## src/rtl/serial_sub.sv

```systemverilog
// Bit-serial unsigned subtractor: one full-subtractor cell plus a borrow flop.
// Computes (a - b) mod 2^WIDTH LSB first; result and borrow held between ops.
module serial_sub #(
  parameter int WIDTH = 4
) (
  input  logic             clk,
  input  logic             rst,
  input  logic             start,
  input  logic [WIDTH-1:0] a,
  input  logic [WIDTH-1:0] b,
  output logic             busy,
  output logic             done,
  output logic [WIDTH-1:0] diff,
  output logic             bout
);

  localparam int CW = (WIDTH > 2) ? $clog2(WIDTH) : 1;

  typedef enum logic [1:0] {
    IDLE = 2'd0,
    RUN  = 2'd1,
    DONE = 2'd2
  } state_t;

  state_t           r_state;
  state_t           w_next;
  logic [WIDTH-1:0] r_sa;
  logic [WIDTH-1:0] r_sb;
  logic [WIDTH-1:0] r_sd;
  logic             r_br;
  logic [CW-1:0]    r_cnt;
  logic [WIDTH-1:0] r_diff;
  logic             r_bout;

  logic             w_x;
  logic             w_y;
  logic             w_d;
  logic             w_br_nxt;
  logic [WIDTH-1:0] w_sd_nxt;
  logic             w_last;

  assign w_x      = r_sa[0];
  assign w_y      = r_sb[0];
  assign w_d      = w_x ^ w_y ^ r_br;
  assign w_br_nxt = (~w_x & w_y) | (~(w_x ^ w_y) & r_br);
  assign w_sd_nxt = {w_d, r_sd[WIDTH-1:1]};
  assign w_last   = (r_cnt == CW'(WIDTH - 1));

  always_comb begin
    w_next = r_state;
    unique case (r_state)
      IDLE:    if (start) w_next = RUN;
      RUN:     if (w_last) w_next = DONE;
      DONE:    w_next = IDLE;
      default: w_next = IDLE;
    endcase
  end

  always_ff @(posedge clk) begin
    if (rst) begin
      r_state <= IDLE;
      r_sa    <= '0;
      r_sb    <= '0;
      r_sd    <= '0;
      r_br    <= 1'b0;
      r_cnt   <= '0;
      r_diff  <= '0;
      r_bout  <= 1'b0;
    end else begin
      r_state <= w_next;
      unique case (r_state)
        IDLE: begin
          if (start) begin
            r_sa  <= a;
            r_sb  <= b;
            r_sd  <= '0;
            r_br  <= 1'b0;
            r_cnt <= '0;
          end
        end
        RUN: begin
          r_sa  <= {1'b0, r_sa[WIDTH-1:1]};
          r_sb  <= {1'b0, r_sb[WIDTH-1:1]};
          r_sd  <= w_sd_nxt;
          r_br  <= w_br_nxt;
          r_cnt <= r_cnt + CW'(1);
          // Final bit: publish result including the bit formed this cycle
          if (w_last) begin
            r_diff <= w_sd_nxt;
            r_bout <= w_br_nxt;
          end
        end
        default: ;
      endcase
    end
  end

  assign busy = (r_state == RUN);
  assign done = (r_state == DONE);
  assign diff = r_diff;
  assign bout = r_bout;

endmodule

```

## config.mk

```make
export PLATFORM = asap7
export DESIGN_NAME = serial_sub
export DESIGN_NICKNAME = d
export VERILOG_FILES = /design/src/rtl/serial_sub.sv
export SDC_FILE = /design/constraint.sdc
export NUM_CORES = 1
export LEC_CHECK = 0
export BUFFER_PORTS_ARGS = -buffer_cell BUFx2_ASAP7_75t_R
export CAP_MARGIN = 20
export CORE_ASPECT_RATIO = 0.6
export CORE_MARGIN = 0.5
export CORE_UTILIZATION = 49
export CORNER = BC
export DETAILED_ROUTE_END_ITERATION = 12
export PLACE_DENSITY_LB_ADDON = 0.12
export RECOVER_POWER = 50
export SETUP_SLACK_MARGIN = 30.0
export SYNTH_ARGS = -nofsm -noshare
export SYNTH_HDL_FRONTEND = slang
export SYNTH_SLANG_ARGS = --single-unit
```

## constraint.sdc

```tcl
# times in ps, capacitances in fF
create_clock -name clk -period 140 [get_ports clk]
set_input_delay 0 -clock clk [delete_from_list [all_inputs] [get_ports clk]]
set_output_delay 0 -clock clk [all_outputs]
set_load 5 [all_outputs]
```

After elaboration in Yosys (flattened, before gate mapping)
Index checks and enable logic that the tools add are counted.
{ "classes": {"n_bitwise": 7, "n_mux": 13, "reduce_logical": 5, "eq_ne": 5, "n_addsub": 1} }
{ "op_table": {"columns": ["cell", "count"], "rows": [
  ["$pmux W4 S2", 3],
  ["$mux W4", 3],
  ["$pmux W2 S2", 2],
  ["$mux W2", 3],
  ["$reduce_and A2 Y1", 3],
  ["$eq A2 B2 Y1 const B", 2],
  ["$add A2 B1 Y2 const B", 1],
  ["$and A1 B1 Y1", 2],
  ["$eq A2 B1 Y1 const B", 1],
  ["$logic_not A2 Y1", 1],
  ["$ne A2 B1 Y1 const B", 1],
  ["$ne A2 B2 Y1 const B", 1],
  ["$not A1 Y1", 2],
  ["$pmux W1 S2", 1],
  ["$reduce_bool A2 Y1", 1],
  ["$xor A1 B1 Y1", 2],
  ["$mux W1", 1],
  ["$or A1 B1 Y1", 1]
]} }
{ "totals": {"reg_bits": 22, "out_inout_bits": 7, "in_bits": 11} }

Depth between registers and ports, before layout
Gate-level depths: netlist (run 1).
{ "logic_depth": {"word_depth": 5, "depth_mapped": 6, "mapped_depth_nobuf": 5} }

Least setup slack after synthesis (run 1)
OpenSTA, ideal clock, no wires.
{ "synth_timing": {"path_kind": "register to register", "startpoint": "register r_sb[0]", "endpoint": "register r_sd[3]", "path_slack_ps": -2.5, "t_required_ps": 124.9, "arrival_time_ps": 127.5, "stages_incl_launch_ff": 6, "setup_ps": 15.1, "n_path_buf": 0, "synth_period_minus_slack_ps": 142.5, "cell_sequence": "DFFHQNx1 INVx1 FAx1 INVx1 OAI22x1 AND2x2"} }
{ "synth_via": {"elab_chain_len": 3} }
{ "synth_lines": {"columns": ["item", "line", "source"], "rows": [
  ["start, declared", "28", "logic [WIDTH-1:0] r_sb;"],
  ["start signal, assigned", "83", "r_sb <= {1'b0, r_sb[WIDTH-1:1]};"],
  ["$xor A1 B1 Y1 (2 in series)", "44", "assign w_d = w_x ^ w_y ^ r_br;"],
  ["net w_d", "37", "logic w_d;"],
  ["$pmux W4 S2", "71", "unique case (r_state)"],
  ["end signal, assigned", "84", "r_sd <= w_sd_nxt;"],
  ["end, declared", "29", "logic [WIDTH-1:0] r_sd;"]
]} }
The timed path passes the listed nets, and every way through them passes these cells.
A chain may end at the register's enable or synchronous reset.

Worst setup path after layout (run 1)
{ "layout_timing": {"startpoint": "register r_state[1]", "endpoint": "register r_sb[1]"} }
{ "layout_via": {"elab_chain_len": 3} }
{ "layout_lines": {"columns": ["item", "line", "source"], "rows": [
  ["start, declared", "25", "state_t r_state;"],
  ["start signal, assigned", "70", "r_state <= w_next;"],
  ["$eq A2 B1 Y1 / $logic_not A2 Y1 (equally long branches)", "71", null],
  ["$reduce_bool A2 Y1 (no source line) / $ne A2 B2 Y1 (equally long branches)", null, null],
  ["$reduce_and A2 Y1 (no source line)", null, null]
]} }
Parallel ways exist; a longest one is shown, timed or not.

==> results of run 1 <==
-- worst max path at each step --
| stage | startpoint | to | slack (ps) | cells after the start |
|---|---|---|---|---|
| 6_report | r_state[1]$_SDFFE_PP0P_ | r_sb[1]$_SDFFE_PP0P_ | -5 | 4 |
| 4_1_cts | r_state[1]$_SDFFE_PP0P_ | r_sb[2]$_SDFFE_PP0P_ | -2 | 4 |
| 5_1_grt | r_state[0]$_SDFFE_PP0P_ | busy | -9 | 5 |
| 3_5_place_dp | r_sb[0]$_SDFFE_PP0P_ | r_sd[3]$_SDFFE_PP0P_ | -3 | 5 |
| 2_1_floorplan | r_state[0]$_SDFFE_PP0P_ | r_cnt[1]$_SDFFE_PP0P_ | -1 | 6 |
| 3_3_place_gp | r_state[0]$_SDFFE_PP0P_ | bout$_SDFFE_PP0P_ | -3 | 3 |
-- area by class of cell --
type | count | area share (%)
clock buffers | 4 | 1.50
inverters | 16 | 4.42
multi-input cells | 54 | 34.3
flip-flops and latches | 21 | 31.6
well taps | 30 | 4.50
repair buffers | 53 | 23.7
-- routing by layer --
layer  vias up  global-route usage (%)  wire [um]
M1         428                       -          -
M2         572                    19.4        106
M3          45                    15.9        109
M4          16                    3.63         18
M5           0                    2.52         10
M6           0                       0          0
M7           -                       0          0
-- placed cells by master (no fill, tap or decap) --
master,netlist,routed
AND3x4,0,1
NAND2x2,0,3
OAI21x1,1,1
NAND2x1,10,7
AO21x1,2,2
OR4x1,1,1
AND2x4,0,1
INVx5,0,1
AND2x2,5,4
OR3x1,3,2
BUFx2,1,36
OA211x2,2,2
INVx3,1,1
DFFHQNx1,21,20
OA21x2,9,9
INVx1,15,11
INVx4,0,1
DFFHQNx2,0,1
FAx1,1,1
BUFx3,1,13
BUFx4f,0,1
BUFx6f,4,7
NOR2x1,3,3
AND4x1,1,1
AOI221x1,6,6
INVx2,0,2
OR3x2,0,1
OAI22x1,9,9
-- worst max-delay path: cells and delay by family, from the launching register on --
kind | cells | cell delay, ps
flip-flops | 1 | 52
buffers and inverters | 1 | 19
AO/OA/AOI/OAI | 3 | 57
-- cells by family after synthesis --
group,share of synthesized area [%]
buffers and inverters,10.6
flip-flops,44.0
adder cells (fa/ha/maj),1.47
AO/OA/AOI/OAI,28.6
AND/OR/NAND/NOR,15.3
-- what timing repair did --
action	4_1_cts	5_1_grt
pin swaps	8	3
hold endpoints to repair	10	0
hold buffers	18	0
gates resized for setup	17	4
endpoints found under the setup margin	23	28
setup buffers	3	4
-- power groups by stage --
stage	clock, W	combinational, W	sequential (W)
finish	0.000108	0.000101	0.000246
global route	0.000115	0.000105	0.000247
detailed placement	0	0.0000835	0.000255
floorplan	0	0.0000655	0.000254
CTS	0.000109	0.000100	0.000246
global placement	0	0.0000832	0.000255
-- per-stage QoR --
| stage | hold WS [ps] | total power [W] | utilization (%) | setup WS (ps) | instance area (um2) |
|---|---|---|---|---|---|
| 3_5_place_dp | 21.8 | 0.000339 | 60.3 | -3.05 | 16.6 |
| 4_1_cts | 0.738 | 0.000456 | 69.0 | -2.25 | 19.0 |
| 6_report | 1.77 | 0.000455 | 70.6 | -5.38 | 19.4 |
| 2_1_floorplan | 6.35 | 0.000319 | - | -1.27 | 14.2 |
| 3_3_place_gp | 21.1 | 0.000338 | 60.3 | -3.37 | 16.6 |
| 5_1_grt | 0.480 | 0.000467 | 70.6 | -8.92 | 19.4 |
-- registers in the layout (all words and copies together), names as in the netlist --
name,cells
bout,1
diff,4
r_br,1
r_cnt,2
r_sa,4
r_sb,4
r_sd,3
r_state,2
==> flow_metrics.py, run 1 <==
metrics = {
    "yosys": {
        "yosys.cell_count.top_type": "DFFHQNx1",
        "synth_fp_nets": 109,
        "synth_area_leaders": "DFFHQNx1 44%, OAI22x1 9.4%, AOI221x1 8.8%, OA21x2 6.6%, NAND2x1 6.3%",
        "postSynthCellCount": 97,
        "synth_flop_cell": "DFFHQNx1",
        "yosysTopAreaCellShare_pct": 44.0,
        "synth_top_area_cell": "DFFHQNx1",
        "ys_async_sr_fraction_pct": 0,
        "synth_area_um2": 13.9,
        "yosysUniqueCellTypes": 20,
        "syn_avg_cell_area_um2": 0.143,
        "ys_ff_latch": 21,
        "synth-warning-count": 1,
        "netlist_top_cells_count": "21 x DFFHQNx1, 15 x INVx1, 10 x NAND2x1",
        "ys_seq_area_share_pct": 44.0,
    },
    "critical_path": {
        "r2r_start": "r_state[1]$_SDFFE_PP0P_",
        "crit_fanout": 13,
        "cp_cell_sequence": "BUFx6f -> OA21x2 -> OA21x2 -> AOI221x1",
        "timing.rr.end": "r_sb[1]$_SDFFE_PP0P_",
        "cp_common_cell": "OA21x2",
        "arrival_ps": 168,
        "crit_path_end_kind": "flop",
        "ff2ff_path_depth": 4,
        "worst_ep_required_time_ps": 163,
        "rrSetupSlack_ps": -5,
        "startpoint_type": "flop",
        "slowest_stage": "DFFHQNx2",
        "crit_type": "flop to flop",
        "crit_path_max_incr_delay_ps": 52,
    },
    "layout": {
        "final_cells": 178,
        "fillers": 134,
        "n_antenna_cell": 0,
        "seqCellArea_um2": 6.14,
        "multi_input_area_um2": 6.68,
        "drive_above_1_share_pct": 56.8,
        "nets": 161,
        "syn_to_final_growth_pct": 39.8,
    },
    "placement": {
        "dpl.cell_count": 149,
        "numPortBuffers": 17,
        "place.gp.congestion": 0.496,
        "dp_hpwl_um": 163,
    },
    "flow_run": {
        "maxCapViolCount": 0,
    },
    "die": {
        "dieArea_um2": 40.4,
        "coreArea_um2": 27.6,
        "dieHeight_um": 5.13,
        "die_w_um": 7.88,
        "start_util_pct": 50.5,
        "num_rows": 15,
        "io_pins": 18,
    },
    "drt": {
        "drt_wl_total_um": 245,
        "drtAntennaViolNets": 0,
        "dr.pass1.iters": 2,
        "initialDrtViolationCount": 3,
        "drcViolationCount": 0,
        "via_per_inst": 5.96,
        "post_drt_wl_per_cell_um": 1.38,
        "via_count": 1061,
    },
    "sta": {
        "max_freq_mhz": 6880,
        "fin_ws_ps": -5.38,
        "post-route-min-period_ps": 145,
        "slew_viol_final": 0,
        "rsz0062_at_grt": "true",
        "fin_crit_sh_pct": 104,
        "slew_headroom_pct": 84.4,
        "timing.final.hold_violations": 0,
        "setup_viol": 16,
        "worst_slew_pin_slew_ps": 49.8,
        "skew_ps": 2.18,
        "fin_tns_setup_ps": -40.3,
    },
    "power": {
        "power.density_nw_per_um2": 23400,
        "vdd_drop_max_uv": 5910,
        "internal_power_w": 0.000329,
        "p_comb_share_pct": 22.3,
        "p_switching_w": 0.000126,
        "p_clk_share_pct": 23.6,
        "swShare_pct": 27.7,
        "p_leak_nw": 12.5,
        "pwr-share-seq_pct": 54.1,
    },
    "worst_hold_path": {
        "whs_endpoint": "r_state[0]$_SDFFE_PP0P_",
        "hold_start": "start",
        "holdPathStages": 5,
        "worstHoldPathType": "input port to flop",
    },
    "clock_network": {
        "clock_sinks": 21,
        "cts_made_buffers": 3,
        "cts_buffer_depth": 2,
        "cts_tree": "done",
        "cts.clk_slew.worst_paths_ps": 25,
        "cts_max_level": 1,
        "insertion_delay_ps": 34,
        "clock-root-buffer": "BUFx2",
    },
    "status": {
        "status": "finished, violations left",
        "violations": "setup timing",
    },
    "global_route": {
        "grt_first_pass_wirelength_um": 402,
        "grt_pass1_vias": 961,
        "overflow": 0,
        "grt_max_degree": 14,
        "grt_use_total_pct": 8.52,
    },
}
(Power assumes the default switching activity.)
==> run 2, diff against run 1 <==
--- a/config.mk
+++ b/config.mk
@@ -5,13 +5,12 @@
 export SDC_FILE = /design/constraint.sdc
 export NUM_CORES = 1
 export LEC_CHECK = 0
-export BUFFER_PORTS_ARGS = -buffer_cell BUFx2_ASAP7_75t_R
 export CAP_MARGIN = 20
-export CORE_ASPECT_RATIO = 0.6
 export CORE_MARGIN = 0.5
-export CORE_UTILIZATION = 49
+export CORE_UTILIZATION = 54
 export CORNER = BC
 export DETAILED_ROUTE_END_ITERATION = 12
+export DONT_BUFFER_PORTS = 1
 export PLACE_DENSITY_LB_ADDON = 0.12
 export RECOVER_POWER = 50
 export SETUP_SLACK_MARGIN = 30.0
==> run 2 against run 1 <==
  * The flow finishes with violations (hold timing, setup timing)
  * Sequential power about the same
  * Critical path depth down 1
  * Final cell count up 1.1%
  * Global-route usage down 0.70 points
  * Power up 1.8%
  * Critical path type unchanged
  * Critical endpoint is now bout$_SDFFE_PP0P_
  * Largest cell class unchanged
==> flow_metrics.py, run 2 (synthesized netlist as in run 1, its figures left out) <==
metrics = {
    "sta": {
        "slew_headroom_pct": 85.2,
        "hold_slack_ps": -5.18,
        "post-route-min-period_ps": 147,
        "fin_ws_ps": -6.88,
        "fin_crit_sh_pct": 105,
        "fin_tns_setup_ps": -44.1,
        "worst_slew_pin_slew_ps": 47.5,
        "setup_viol": 10,
        "rsz0062_at_grt": "true",
        "max_freq_mhz": 6810,
        "skew_ps": 3.29,
        "slew_viol_final": 0,
        "timing.final.hold_violations": 10,
    },
    "clock_network": {
        "cts_made_buffers": 3,
        "cts_buffer_depth": 2,
        "clock-root-buffer": "BUFx2",
        "cts.clk_slew.worst_paths_ps": 26,
        "cts_max_level": 1,
        "cts_tree": "done",
        "clock_sinks": 21,
        "insertion_delay_ps": 35,
    },
    "status": {
        "violations": "hold timing, setup timing",
        "status": "finished, violations left",
    },
    "critical_path": {
        "crit_fanout": 6,
        "arrival_ps": 169,
        "worstSetupStartpoint": "r_state[0]$_SDFFE_PP0P_",
        "r2r_start": "r_state[0]$_SDFFE_PP0P_",
        "worst_ep_required_time_ps": 162,
        "crit_type": "flop to flop",
        "crit_path_end_kind": "flop",
        "slowest_stage": "DFFHQNx2",
        "cp_cell_sequence": "OR3x1 -> OR3x2 -> OAI22x1",
        "crit_path_max_incr_delay_ps": 56,
        "rrSetupSlack_ps": -7,
        "startpoint_type": "flop",
    },
    "power": {
        "p_leak_nw": 12.3,
        "vdd_drop_max_uv": 15300,
        "design_power_total_w": 0.000464,
        "power.density_nw_per_um2": 23800,
    },
    "drt": {
        "dr.pass1.iters": 4,
        "drcViolationCount": 0,
        "via_per_inst": 5.46,
        "drtAntennaViolNets": 0,
        "via_count": 982,
        "initialDrtViolationCount": 9,
        "drt_wl_total_um": 235,
        "post_drt_wl_per_cell_um": 1.31,
    },
    "placement": {
        "dp_hpwl_um": 154,
        "place.gp.congestion": 0.507,
        "pre_cts_slack_ps": -6.65,
        "numPortBuffers": 0,
        "dpl-instance-area_um2": 15.6,
    },
    "layout": {
        "nets": 157,
        "n_antenna_cell": 0,
        "drive_above_1_share_pct": 56.3,
        "fin_area_um2": 19.5,
        "syn_to_final_growth_pct": 40.4,
        "final_cell_mix": "32 x BUFx2, 19 x DFFHQNx1, 11 x INVx1, 10 x OA21x2, 10 x BUFx6f",
        "layout_commonest_cell": "BUFx2",
    },
    "global_route": {
        "grt_first_pass_wirelength_um": 348,
        "grt_max_degree": 14,
        "grt_pass1_vias": 871,
        "overflow": 0,
        "grt_use_total_pct": 7.82,
    },
    "die": {
        "coreArea_um2": 24.4,
        "dieHeight_um": 6.08,
        "die_w_um": 6.08,
        "io_pins": 18,
        "dieArea_um2": 36.9,
        "num_rows": 18,
        "start_util_pct": 57.0,
    },
    "worst_hold_path": {
        "hold_start": "rst",
        "worstHoldPathType": "input port to flop",
    },
    "flow_run": {
        "maxCapViolCount": 0,
    },
}
==> run 2: per-layer routing <==
| metal | track usage, % | part of all wire [%] | up-vias | wire, um |
|---|---|---|---|---|
| M5 | 2.32 | 2.1 | 0 | 5 |
| M3 | 16.6 | 52 | 48 | 122 |
| M1 | - | - | 422 | - |
| M6 | 0 | 0 | 0 | 0 |
| M2 | 16.1 | 39 | 504 | 91 |
| M4 | 3.20 | 6.8 | 8 | 16 |
| M7 | 0 | 0 | - | 0 |
==> run 2: power by group <==
group | internal, W | total [W] | switching, W
logic | 0.0000606 | 0.000111 | 0.0000501
registers | 0.000238 | 0.000247 | 0.00000923
clock network | 0.0000383 | 0.000106 | 0.0000678
total | 0.000337 | 0.000464 | 0.000127
==> run 2: worst paths after layout <==
kind / endpoint / cells past startpoint
max: bout$_SDFFE_PP0P_ / 3
min: r_cnt[1]$_SDFFE_PP0P_ / 3
max reg2reg: bout$_SDFFE_PP0P_ / 3
min reg2reg: diff[0]$_SDFFE_PP0P_ / 1
==> run 2: worst max-delay path, delay by kind of cell, from the launching register on <==
kind | cells | cell delay [ps]
simple gates | 2 | 61
compound gates | 1 | 15
flops | 1 | 56
==> run 2: what timing repair did <==
item,4_1_cts,5_1_grt
hold buffers,2,26
gates resized for setup,11,6
hold endpoints to repair,21,21
setup buffers,6,2
pin swaps,11,8
cloned,0,1
endpoints found under the setup margin,23,23
==> run 2: stage by stage <==
| stage | cells | utilization (%) |
|---|---|---|
| 6_report | 180 | 80.0 |
| 5_1_grt | 180 | 80.0 |
| 4_1_cts | 151 | 70.0 |
| 3_5_place_dp | 139 | 64.0 |
| 3_3_place_gp | 139 | 64.0 |
| 2_1_floorplan | 97 | - |
==> run 2: final cells by class <==
type                       instances  area (um2)
timing repair buffer              48        4.40
fill                             103        4.88
tap                               36        1.05
sequential                        21        6.15
multi-input combinational         55        6.78
inverter                          16       0.846
clock buffer                       4       0.292
